==> config.mk <==
export PLATFORM = asap7
export DESIGN_NAME = controle_tentativas
export DESIGN_NICKNAME = d
export VERILOG_FILES = /design/src/rtl/controle_tentativas.sv
export SDC_FILE = /design/constraint.sdc
export NUM_CORES = 1
export LEC_CHECK = 0
export BUFFER_PORTS_ARGS = -buffer_cell BUFx2_ASAP7_75t_R
export CAP_MARGIN = 20
export CORE_MARGIN = 1
export CORE_UTILIZATION = 45
export CORNER = BC
export CTS_CLUSTER_DIAMETER = 40
export DETAILED_ROUTE_END_ITERATION = 16
export GPL_ROUTABILITY_DRIVEN = 0
export HOLD_SLACK_MARGIN = 3.0
export PLACE_DENSITY = 0.77
export SYNTH_ARGS = -nofsm -noshare
export SYNTH_HDL_FRONTEND = slang
export SYNTH_SLANG_ARGS = --single-unit
==> constraint.sdc <==
# times in ps, capacitances in fF
create_clock -name clk -period 165 [get_ports clk]
set_input_delay 24.75 -clock clk [delete_from_list [all_inputs] [get_ports clk]]
set_output_delay 24.75 -clock clk [all_outputs]
set_load 1 [all_outputs]
==> src/rtl/controle_tentativas.sv <==
// rtl/controle_tentativas.sv - guess sequencing, verdict registration and attempt counting
module controle_tentativas #(
    parameter int MAX_TENTATIVAS = 5,
    parameter int W_CONT         = 3
) (
    input  logic              clk,
    input  logic              rst_n,
    input  logic [3:0]        senha,
    input  logic [3:0]        tentativa,
    input  logic              confirmar,
    input  logic              reiniciar,
    output logic [3:0]        diff,
    output logic              sinal,
    input  logic              igual,
    input  logic              ate3,
    input  logic              errada,
    output logic              acertou,
    output logic              perto,
    output logic              errou,
    output logic              resultado_valido,
    output logic [W_CONT-1:0] tentativas_restantes,
    output logic              vitoria,
    output logic              derrota,
    output logic              erro_protocolo
);

    localparam logic [W_CONT-1:0] L_MAX = W_CONT'(MAX_TENTATIVAS);
    localparam logic [W_CONT-1:0] L_UM  = W_CONT'(1);

    typedef enum logic [1:0] {OCIOSO, AVALIA, VITORIA, DERROTA} estado_t;

    estado_t           r_estado;
    estado_t           w_prox;
    logic              r_conf_q;
    logic [4:0]        r_dif;
    logic              r_acertou;
    logic              r_perto;
    logic              r_errou;
    logic              r_valido;
    logic              r_erro;
    logic [W_CONT-1:0] r_rest;

    logic              w_evento;
    logic              w_um_quente;
    logic              w_acertou;
    logic              w_perto;
    logic              w_errou;
    logic              w_ultima;

    // Rising edge of the (already synchronised) confirm level; r_conf_q resets high
    // so a button held through reset does not register as a guess.
    assign w_evento = confirmar & ~r_conf_q;
    assign w_ultima = (r_rest == L_UM);

    // Decode the comparator verdict; anything other than exactly one flag is a wrong guess.
    always_comb begin
        w_um_quente = 1'b0;
        w_acertou   = 1'b0;
        w_perto     = 1'b0;
        w_errou     = 1'b1;
        case ({igual, ate3, errada})
            3'b100:  begin w_um_quente = 1'b1; w_acertou = 1'b1; w_errou = 1'b0; end
            3'b010:  begin w_um_quente = 1'b1; w_perto   = 1'b1; w_errou = 1'b0; end
            3'b001:  begin w_um_quente = 1'b1; end
            default: begin w_um_quente = 1'b0; end
        endcase
    end

    // Confirm-button history for edge detection.
    always_ff @(posedge clk or negedge rst_n) begin
        if (!rst_n) r_conf_q <= 1'b1;
        else        r_conf_q <= confirmar;
    end

    // State register.
    always_ff @(posedge clk or negedge rst_n) begin
        if (!rst_n) r_estado <= OCIOSO;
        else        r_estado <= w_prox;
    end

    // Next-state logic; new-game request overrides everything, game-over states are terminal.
    always_comb begin
        w_prox = r_estado;
        if (reiniciar) begin
            w_prox = OCIOSO;
        end else begin
            case (r_estado)
                OCIOSO:  if (w_evento) w_prox = AVALIA;
                AVALIA: begin
                    if (w_acertou)     w_prox = VITORIA;
                    else if (w_ultima) w_prox = DERROTA;
                    else               w_prox = OCIOSO;
                end
                default: w_prox = r_estado;
            endcase
        end
    end

    // Difference capture, verdict registration, attempt counter and sticky protocol error.
    always_ff @(posedge clk or negedge rst_n) begin
        if (!rst_n) begin
            r_dif     <= '0;
            r_acertou <= 1'b0;
            r_perto   <= 1'b0;
            r_errou   <= 1'b0;
            r_valido  <= 1'b0;
            r_erro    <= 1'b0;
            r_rest    <= L_MAX;
        end else if (reiniciar) begin
            r_dif     <= '0;
            r_acertou <= 1'b0;
            r_perto   <= 1'b0;
            r_errou   <= 1'b0;
            r_valido  <= 1'b0;
            r_erro    <= 1'b0;
            r_rest    <= L_MAX;
        end else begin
            r_valido <= 1'b0;
            if (r_estado == OCIOSO && w_evento) begin
                r_dif <= {1'b0, tentativa} - {1'b0, senha};
            end
            if (r_estado == AVALIA) begin
                r_acertou <= w_acertou;
                r_perto   <= w_perto;
                r_errou   <= w_errou;
                r_valido  <= 1'b1;
                if (!w_um_quente) r_erro <= 1'b1;
                if (r_rest != '0) r_rest <= r_rest - L_UM;
            end
        end
    end

    assign diff                 = r_dif[3:0];
    assign sinal                = r_dif[4];
    assign acertou              = r_acertou;
    assign perto                = r_perto;
    assign errou                = r_errou;
    assign resultado_valido     = r_valido;
    assign tentativas_restantes = r_rest;
    assign vitoria              = (r_estado == VITORIA);
    assign derrota              = (r_estado == DERROTA);
    assign erro_protocolo       = r_erro;

endmodule
* After elaboration in Yosys (flattened, before gate mapping) *
Cells that the tools add are included.

storage, ports and cells
  input bits = 15
  memory bits (read-only) = 0
  memory bits (writable) = 0
  logic and storage cells = 59
  memories kept = 0
  bits in latches = 0
  output and inout bits = 15
  bits in registers = 16

cells by class
  multiplexer cells = 25
  divide/modulo/power cells = 0
  $mul = 0
  shift operators = 0
  reductions and logical operators = 12
  bitwise gates (word level) = 2
  $add $sub $neg = 2
  equality and inequality tests = 9
  $lt $le $gt $ge = 0

operators by type and width
  operator             number
  $mux 1               15
  $mux 5               2
  $mux 3               3
  $mux 2               4
  $eq 3x1->1 const B   2
  $reduce_and 2->1     3
  $reduce_bool 2->1    3
  $reduce_bool 3->1    2
  $sub 4x4->5          1
  $eq 2x2->1 const B   2
  $pmux 2 s2           1
  $eq 3x2->1 const B   1
  $eq 3x3->1 const B   1
  $ne 3x3->1 const B   1
  $reduce_or 3->1      1
  $sub 3x1->3 const B  1
  $eq 2x1->1 const B   1
  $logic_not 2->1      1
  $ne 2x2->1 const B   1
  $reduce_or 2->1      1
  $and 1x1->1          1
  $logic_and 1x1->1    1
  $not 1->1            1

* Depth between registers and ports, before layout *
Gate-level depths: netlist of the first run.

  depth after elaboration = 6
  gate-level depth with buffers = 6
  depth with buffers taken out = 6

* Least setup slack after synthesis of the first run *
OpenSTA, ideal clock, no wires.

  path kind = flip-flop to flip-flop
  from = register r_estado[0]
  to = register r_dif[3]
  slack = 8.7 ps
  arrival = 141.8 ps
  library setup time = 14.5 ps
  path buffers = 1
  stages on the path, launching flop included = 6
  path through = DFFASRHQNx1 -> BUFx6f -> AND4x2 -> AND5x1 -> AO21x1 -> OR3x2

on the way
  longest elaborated chain between the ends = 3

ends and longest elaborated chain
  element                      line  RTL
  start, declared              32    estado_t r_estado;
  start signal, assigned       78    else r_estado <= w_prox;
  $logic_not 2->1              119   if (r_estado == OCIOSO && w_evento) begin
  $logic_and 1x1->1            119
  $reduce_bool 2->1 (no line)  n/a
  end signal, assigned         120   r_dif <= {1'b0, tentativa} - {1'b0, senha};
  end, declared                35    logic [4:0] r_dif;

Every way passes these cells.
A chain may end at the register's enable or synchronous reset.

* Worst setup path after layout of the first run *
  from = register r_estado[1]
  to = output port vitoria

on the way
  longest elaborated chain between the ends = 1

ends and longest elaborated chain
  element        line  RTL
  $eq 2x2->1     140   assign vitoria = (r_estado == VITORIA);
  end, declared  22    output logic vitoria,

Every way passes these cells.

==> run_results.csv, run 1 <==
group,metric,value,unit
worst_setup_path,slowest_delay,46,ps
clock_network,clkSlewWorstSetupHoldPaths,19,ps
worst_setup_path,worstSetupPathType,"reg2out",
flow_run,cap_violations,0,
routing,m3RoutedLength,126,µm
worst_setup_path,cp_top_family,"flip-flops",
routing,wl_m4,20,µm
routing,num_vias,1037,
worst_setup_path,startpoint_type,"flip-flop",
clock_network,numCtsBuffers,3,
clock_network,cts_tree,"built",
floorplan,io_pins,30,
yosys,avgSynthCellArea,0.141,µm²
worst_setup_path,worstSetupEndpointType,"primary output",
worst_setup_path,cp-startpoint,"r_estado[1]",
timing,post-route-min-period,161,ps
routing,routed_wl,244,µm
timing,fmax,6220,MHz
cells_and_area,fillers,187,
floorplan,die_area,57.4,µm²
cells_and_area,num_antenna_cells,0,
timing,min_period_over_period,0.975,
global_route,grt_pass1_vias,1022,
global_route,gr-total-overflow,0,
place,dp_cells,185,
floorplan,row_count,20,
routing,wl_m2,78,µm
routing,antenna_left,0,
yosys,netlist_area,14.0,µm²
pwr,total_leakage_power,9.52,nW
pwr,vdd_ir_drop_max,6340,µV
worst_setup_path,arrival,136,ps
timing,skew,1.62,ps
routing,highest_layer,"M5",
pwr,p_per_area,13400,nW/µm²
hold_path,worstHoldPathType,"in2reg",
timing,rsz0062_at_grt,"no",
worst_setup_path,cpMaxStageDelayCell,"DFFASRHQNx1",
cells_and_area,multi_input_area,6.43,µm²
routing,drtIter0Drc,33,
status,status,"complete, no violations",
clock_network,clk_path_buf_depth,2,
yosys,yosysSeqAreaShare,0.433,
cells_and_area,nets,171,
routing,drc,0,
worst_setup_path,required,140,ps
hold_path,hp-start,"reiniciar",
global_route,grt_pass1_wl,415,µm
worst_setup_path,crit_path_max_fanout,5,
timing,finalMaxSlewViolations,0,
cells_and_area,syn_to_final_growth,32.8,%
cells_and_area,drive_above_1_share,0.425,
routing,wire_per_inst,1.26,µm
cells_and_area,final_cells,193,
timing,setup-violations-final,0,
yosys,synthTopCellsByArea,"DFFASRHQNx1 (43%), INVx1 (7.5%), XNOR2x2 (3.4%)",
place,place_area,18.0,µm²
cells_and_area,design_area,18.6,µm²
global_route,grt_max_degree,17,
yosys,synth_cells,99,
timing,max_slew_margin,0.837,
floorplan,die_h,7.58,µm
floorplan,die_x,7.58,µm
routing,routed_via_density,5.37,
yosys,yosysUniqueCellTypes,31,
yosys,synth_top_cell_by_area,"DFFASRHQNx1",
clock_network,clock-sinks,16,
timing,fin_tns_setup,0,ps
clock_network,clkLatencyLatePin,31,ps
floorplan,coreArea,29.7,µm²
place,io_buffers,29,
pwr,total_power,0.249,mW
worst_setup_path,cp_cell_sequence,"BUFx3 > INVx2 > AND2x2 > BUFx2",
worst_setup_path,r2r-start,"r_estado[0]",
clock_network,cts_htree_levels,1,
yosys,synth_top_area_frac,0.433,
cells_and_area,regArea,6.07,µm²
timing,worst_pin_slew,52.2,ps
worst_setup_path,crit_buf_inv,3,
timing,hold_violations,0,
yosys,synth_seq_cells,16,
routing,firstDrtPassIters,2,
place,dp_hpwl,206,µm
yosys,synth_warnings,1,
global_route,grt_usage,0.0555,
floorplan,start_util,0.471,
clock_network,cts_root_buf,"BUFx2",
## logic make-up after synthesis
family          share of synthesized area
buf+inv                             0.104
fa+ha+maj                          0.0333
simple gates                        0.169
xor+xnor                           0.0688
compound gates                      0.189
other cells                       0.00313
flops                               0.433
## layer usage
layer,GRT usage,vias up
M1,-,417
M2,0.101,548
M3,0.117,52
M4,0.0185,20
M5,0.0357,0
M6,0,0
M7,0,-
## power breakdown
part	total, mW	leakage (nW)	internal, mW	switching, mW
registers	0.104	1.71	0.101	0.00297
clock network	0.0686	0.130	0.0248	0.0437
logic	0.0765	7.69	0.0385	0.0381
total	0.249	9.52	0.165	0.0848
## final timing paths
check	endpoint	slack (ps)	depth (start not counted)
setup reg to reg	r_dif[3]	12	4
hold / removal	tentativas_restantes[2]	7	2
setup / recovery	vitoria	4	4
max in group asynchronous	tentativas_restantes[0]	129	2
min in group asynchronous	r_dif[4]	8	2
hold reg to reg	acertou	38	1
## state kept, by name, summed over array words and instances (netlist names)
name and flops:
r_estado 2, r_dif 5, resultado_valido 1, erro_protocolo 1, tentativas_restantes 3, errou 1
r_conf_q 1, acertou 1, perto 1
## placed cells by master, fill, tap and decap left out, types with 3 or more instances in the layout
cell         count
NOR2x1           5
AO21x1           5
BUFx2           35
AO22x1           3
XNOR2x2          3
XOR2x2           3
DFFASRHQNx1     16
BUFx3            7
INVx1           23
OR3x1            4
AND2x2           3
OAI22x1          3
TIEHIx1         16
## cells in the mapped netlist
library cell  instances
AOI21x1               2
FAx1                  1
OR3x1                 4
AND4x1                2
TIEHIx1               1
AND3x1                1
AO211x2               1
MAJx2                 2
OA21x2                2
AOI211x1              1
OAI22x1               3
AND2x2                3
OR2x2                 2
OR3x2                 1
XNOR2x2               3
XOR2x2                3
AO221x1               1
OR4x1                 1
NOR2x1                5
OA211x2               2
INVx1                24
OA22x2                1
NAND2x1               2
AND4x2                1
BUFx4f                1
OR4x2                 1
BUFx6f                2
AO21x1                5
DFFASRHQNx1          16
AO22x1                3
AND5x1                2
## area by class of cell
| class | count | area share |
|---|---|---|
| repair buffers | 39 | 0.158 |
| inverters | 24 | 0.0573 |
| flip-flops and latches | 16 | 0.326 |
| multi-input cells | 55 | 0.346 |
| tie cells | 16 | 0.0376 |
| clock buffers | 3 | 0.0118 |
| well taps | 40 | 0.0627 |
## repair_timing
item,4_1_cts,5_1_grt
endpoints found under the setup margin,1,1
setup buffers,0,2
hold buffers,3,0
gates resized for setup,1,0
pin swaps,0,0
hold endpoints to repair,17,0
## per-stage QoR
step / utilization / hold WS, ps / setup WS, ps
3_5_place_dp: 0.604 / 27.3 / 14.4
3_3_place_gp: 0.604 / 27.5 / 16.1
5_1_grt: 0.625 / 5.62 / 0.233
6_report: 0.625 / 6.89 / 4.17
4_1_cts: 0.619 / 6.17 / 1.70
2_1_floorplan: - / -1.04 / 8.71
Power figures use the tool's default switching activity.
==> run 2, diff against run 1 <==
--- a/config.mk
+++ b/config.mk
@@ -8,13 +8,13 @@
 export BUFFER_PORTS_ARGS = -buffer_cell BUFx2_ASAP7_75t_R
 export CAP_MARGIN = 20
 export CORE_MARGIN = 1
-export CORE_UTILIZATION = 45
+export CORE_UTILIZATION = 52
 export CORNER = BC
 export CTS_CLUSTER_DIAMETER = 40
 export DETAILED_ROUTE_END_ITERATION = 16
 export GPL_ROUTABILITY_DRIVEN = 0
 export HOLD_SLACK_MARGIN = 3.0
-export PLACE_DENSITY = 0.77
+export PLACE_DENSITY = 0.86
 export SYNTH_ARGS = -nofsm -noshare
 export SYNTH_HDL_FRONTEND = slang
 export SYNTH_SLANG_ARGS = --single-unit
==> run 2 against run 1 <==
Against the previous run: worst hold slack barely moved; sequential cell count unchanged; sequential share of layout area is 0.30 points lower; highest routed layer unchanged; via count increased by 5.8%; global-route usage up 1.4 points; combinational power grew 0.9%; critical path depth unchanged; cell count decreased by 1.0%; first-iteration DRC count decreased by 18%; critical path type unchanged; wire length up 9.8%.
==> run_results.csv, run 2 (synthesis results as in run 1) <==
group,metric,value,unit
clock_network,cts_tree,"built",
pwr,total_leakage_power,9.85,nW
pwr,total_power,0.281,mW
timing,fmax,6210,MHz
timing,finalMaxSlewViolations,0,
clock_network,clk_path_buf_depth,2,
hold_path,worstHoldPathType,"in2async",
place,place_ws,14.9,ps
cells_and_area,nets,172,
timing,hold_violations,0,
pwr,vdd_ir_drop_max,7300,µV
floorplan,die_area,51.7,µm²
worst_setup_path,worstSetupPathType,"reg2out",
timing,min_period_over_period,0.975,
timing,skew,2.34,ps
routing,wire_per_inst,1.40,µm
timing,worst_pin_slew,55.1,ps
timing,setup-violations-final,0,
flow_run,cap_violations,0,
routing,drtIter0Drc,27,
routing,num_vias,1097,
clock_network,cts_htree_levels,1,
clock_network,cts_root_buf,"BUFx2",
status,status,"complete, no violations",
clock_network,clkSlewWorstSetupHoldPaths,21,ps
worst_setup_path,required,140,ps
worst_setup_path,crit_path_max_fanout,5,
cells_and_area,drive_above_1_share,0.432,
place,dp_cells,180,
timing,hold_ws,6.90,ps
routing,wl_m2,95,µm
cells_and_area,num_antenna_cells,0,
worst_setup_path,arrival,136,ps
timing,max_slew_margin,0.828,
routing,firstDrtPassIters,2,
floorplan,row_count,18,
worst_setup_path,worstSetupEndpointType,"primary output",
routing,antenna_left,0,
clock_network,numCtsBuffers,3,
cells_and_area,syn_to_final_growth,34.1,%
routing,routed_via_density,5.74,
timing,rsz0062_at_grt,"yes",
floorplan,die_x,7.19,µm
pwr,p_per_area,15000,nW/µm²
routing,drc,0,
place,dp_hpwl,213,µm
floorplan,coreArea,24.9,µm²
global_route,gr-total-overflow,0,
routing,m3RoutedLength,127,µm
global_route,grt_max_degree,17,
worst_setup_path,regToRegSetupSlack,5,ps
cells_and_area,final_cells,191,
cells_and_area,largest_reg_flops,5,
cells_and_area,top_register,"r_dif",
cells_and_area,layout_commonest_cell,"BUFx2",
cells_and_area,final_util,0.753,
timing,fin_ws,4.07,ps
floorplan,start_util,0.561,
floorplan,io_pins,30,
worst_setup_path,startpoint_type,"flip-flop",
routing,routed_wl,268,µm
clock_network,clkLatencyLatePin,32,ps
global_route,grt_pass1_vias,1071,
timing,post-route-min-period,161,ps
global_route,grt_pass1_wl,454,µm
floorplan,die_h,7.19,µm
cells_and_area,final_cell_mix,"BUFx2 (34), INVx1 (23), DFFASRHQNx1 (16), TIEHIx1 (16), BUFx3 (9)",
clock_network,clock-sinks,16,
place,io_buffers,29,
global_route,grt_usage,0.0698,
routing,wl_m4,25,µm
==> run 2: power breakdown <==
| part | total, mW | leakage, nW | internal [mW] | switching [mW] |
|---|---|---|---|---|
| sequential | 0.104 | 1.71 | 0.101 | 0.00282 |
| combinational | 0.0772 | 7.87 | 0.0383 | 0.0389 |
| clock | 0.0997 | 0.283 | 0.0518 | 0.0479 |
==> run 2: timing repair <==
item / in CTS / in global routing
hold endpoints to repair: 17 / 0
setup buffers: 0 / 4
hold buffers: 3 / 0
resized for setup: 1 / 2
setup endpoints to repair: 1 / 1
==> run 2: worst max-delay path, stage by stage (launching register included) <==
cell	delay, ps
DFFASRHQNx1	47
BUFx3	22
BUFx3	15
NOR2x1	7
BUFx3	13
==> run 2: area by class of cell <==
cell class | count | area, µm²
Sequential cell | 16 | 6.07
Inverter | 24 | 1.08
Tap cell | 36 | 1.05
Multi-Input combinational cell | 55 | 6.43
Clock buffer | 4 | 0.394
Fill cell | 156 | 6.17
Tie cell | 16 | 0.700
Timing Repair Buffer | 40 | 3.05
==> run 2: path summary, 6_finish.rpt <==
check | start | to | depth (start not counted)
worst max register to register | r_estado[1] | r_dif[3] | 5
min in group clk | reiniciar | tentativas_restantes[2] | 2
max in group asynchronous | rst_n | r_conf_q | 2
worst min register to register | perto | perto | 1
worst min-delay path | rst_n | r_estado[0] | 2
worst max-delay path | r_estado[1] | derrota | 4
==> run 2: routing by layer <==
metal / vias to the layer above / part of all wire / track usage
M1: 420 / - / -
M2: 587 / 0.35 / 0.145
M3: 68 / 0.47 / 0.132
M4: 22 / 0.093 / 0.0295
M5: 0 / 0.075 / 0.0385
M6: 0 / 0 / 0
M7: - / 0 / 0
==> run 2: metrics by stage <==
stage | TNS, ps | area (µm²)
floorplan | 0 | 14.7
global placement | 0 | 17.8
detailed placement | 0 | 17.8
CTS | 0 | 18.4
global route | -0.134 | 18.8
finish | 0 | 18.8
==> run 3, diff against run 2 <==
--- a/config.mk
+++ b/config.mk
@@ -12,9 +12,10 @@
 export CORNER = BC
 export CTS_CLUSTER_DIAMETER = 40
 export DETAILED_ROUTE_END_ITERATION = 16
-export GPL_ROUTABILITY_DRIVEN = 0
+export GPL_ROUTABILITY_DRIVEN = 1
 export HOLD_SLACK_MARGIN = 3.0
-export PLACE_DENSITY = 0.86
+export PLACE_DENSITY_LB_ADDON = 0.08
+export REMOVE_ABC_BUFFERS = 1
 export SYNTH_ARGS = -nofsm -noshare
 export SYNTH_HDL_FRONTEND = slang
 export SYNTH_SLANG_ARGS = --single-unit
==> run 3 against run 2 <==
Against the previous run: global-route usage decreased by 0.53 points; worst hold slack improved by 0.15 ps; wire length decreased by 6.7%; setup slack improved by 2.6 ps; register-to-register slack improved by 12 ps; total power decreased by 1.1%; critical path depth unchanged; sequential share of layout area increased by 0.41 points; highest routed layer unchanged.
==> run_results.csv, run 3 (synthesis results as in run 1) <==
group,metric,value,unit
floorplan,die_h,7.19,µm
cells_and_area,num_antenna_cells,0,
pwr,total_leakage_power,9.63,nW
cells_and_area,largest_reg_flops,5,
cells_and_area,syn_to_final_growth,32.4,%
cells_and_area,top_register,"r_dif",
worst_setup_path,crit_path_max_fanout,5,
cells_and_area,multi_input_area,6.43,µm²
pwr,clock_power_share,0.352,
worst_setup_path,worstSetupPathType,"reg2out",
timing,worst_pin_slew,53.7,ps
worst_setup_path,arrival,134,ps
cells_and_area,fillers,138,
cells_and_area,nets,169,
routing,drc,0,
clock_network,clkSlewWorstSetupHoldPaths,20,ps
flow_run,cap_violations,0,
cells_and_area,layout_commonest_cell,"BUFx2",
timing,rsz0062_at_grt,"no",
worst_setup_path,cp_cell_sequence,"BUFx3 > INVx2 > AND2x2 > BUFx2",
pwr,total_power,0.278,mW
floorplan,io_pins,30,
global_route,grt_max_degree,17,
clock_network,clkLatencyLatePin,32,ps
routing,routed_wl,250,µm
cells_and_area,final_cell_mix,"BUFx2 (35), INVx1 (23), DFFASRHQNx1 (16), TIEHIx1 (16)",
routing,antenna_left,0,
timing,max_slew_margin,0.832,
worst_setup_path,regToRegSetupSlack,16,ps
timing,fmax,6320,MHz
worst_setup_path,required,140,ps
floorplan,start_util,0.561,
routing,drtIter0Drc,35,
floorplan,row_count,18,
timing,finalMaxSlewViolations,0,
place,dp_cells,179,
routing,wire_per_inst,1.33,µm
clock_network,clock-sinks,16,
timing,setup-violations-final,0,
hold_path,worstHoldPathType,"in2reg",
worst_setup_path,r2r.worst_path.cells,5,
routing,routed_via_density,5.57,
worst_setup_path,startpoint_type,"flip-flop",
worst_setup_path,crit_buf_inv,3,
routing,num_vias,1048,
timing,skew,2.90,ps
global_route,grt_pass1_vias,1063,
cells_and_area,regArea,6.07,µm²
worst_setup_path,cp.depth,4,
clock_network,numCtsBuffers,3,
pwr,p_per_area,15000,nW/µm²
routing,firstDrtPassIters,2,
worst_setup_path,slowest_delay,44,ps
pwr,pwr-share-seq,0.375,
global_route,grt_usage,0.0645,
worst_setup_path,cpMaxStageDelayCell,"DFFASRHQNx1",
floorplan,coreArea,24.9,µm²
pwr,vdd_ir_drop_max,6720,µV
status,status,"complete, no violations",
place,gp_congestion,0.479,
clock_network,clk_path_buf_depth,2,
place,io_buffers,29,
pwr,p_comb_frac,0.273,
clock_network,cts_tree,"built",
floorplan,die_area,51.7,µm²
clock_network,cts_root_buf,"BUFx2",
global_route,gr-total-overflow,0,
pwr,p_switching,0.0873,mW
hold_path,whs_path_depth,2,
cells_and_area,final_cells,188,
floorplan,die_x,7.19,µm
pwr,power.internal,0.191,mW
worst_setup_path,worstSetupEndpointType,"primary output",
timing,min_period_over_period,0.959,
cells_and_area,drive_above_1_share,0.421,
place,dp_hpwl,208,µm
timing,hold_violations,0,
timing,post-route-min-period,158,ps
clock_network,cts_htree_levels,1,
timing,fin_tns_setup,0,ps
pwr,swShare,0.314,
worst_setup_path,cp_top_family,"flip-flops",
global_route,grt_pass1_wl,429,µm
## run 3: layer usage
layer  vias up  GRT usage  routed length (µm)
M7           -          0                   0
M6           0          0                   0
M5           0     0.0310                  17
M4          21     0.0262                  27
M3          68      0.123                 117
M2         545      0.138                  88
M1         414          -                   -
## run 3: final cells by class
class | count | share of cell area
multi-input combinational | 55 | 0.347
clock buffer | 4 | 0.0212
inverter | 24 | 0.0574
tie | 16 | 0.0378
sequential | 16 | 0.327
timing repair buffer | 37 | 0.153
tap | 36 | 0.0566
## run 3: worst register-to-register path: cells and delay by family (launching register included)
| family | cells | stage delay [ps] |
|---|---|---|
| flops | 1 | 45 |
| compound gates | 1 | 16 |
| simple gates | 2 | 45 |
| buf+inv | 2 | 32 |
## run 3: per-stage QoR
stage / instance area, µm² / util / hold WS (ps) / setup slack, ps
2_1_floorplan: 14.2 / - / -1.04 / 2.43
5_1_grt: 18.5 / 0.743 / 6.40 / 2.28
4_1_cts: 18.3 / 0.734 / 6.13 / 3.71
6_report: 18.5 / 0.743 / 7.05 / 6.71
3_5_place_dp: 17.7 / 0.709 / 27.2 / 15.1
3_3_place_gp: 17.7 / 0.709 / 27.0 / 17.2
## run 3: final timing paths
path | startpoint | endpoint
worst max-delay path | r_estado[1] | vitoria
worst min-delay path | reiniciar | r_estado[1]
worst max register to register | r_estado[0] | tentativas_restantes[1]
worst min register to register | acertou | acertou
max in group asynchronous | rst_n | tentativas_restantes[2]
min in group asynchronous | rst_n | resultado_valido
## run 3: power groups by stage
stage | Clock [mW] | Sequential [mW] | Combinational [mW]
finish | 0.0979 | 0.104 | 0.0758
global route | 0.103 | 0.104 | 0.0798
CTS | 0.0986 | 0.104 | 0.0755
detailed placement | 0 | 0.107 | 0.0737
global placement | 0 | 0.107 | 0.0732
floorplan | 0 | 0.109 | 0.0452
## run 3: timing repair
item | 4_1_cts | 5_1_grt
hold buffers | 3 | 0
setup buffers | 0 | 2
gates resized for setup | 1 | 0
endpoints found under the hold margin | 17 | 0
endpoints found under the setup margin | 1 | 1
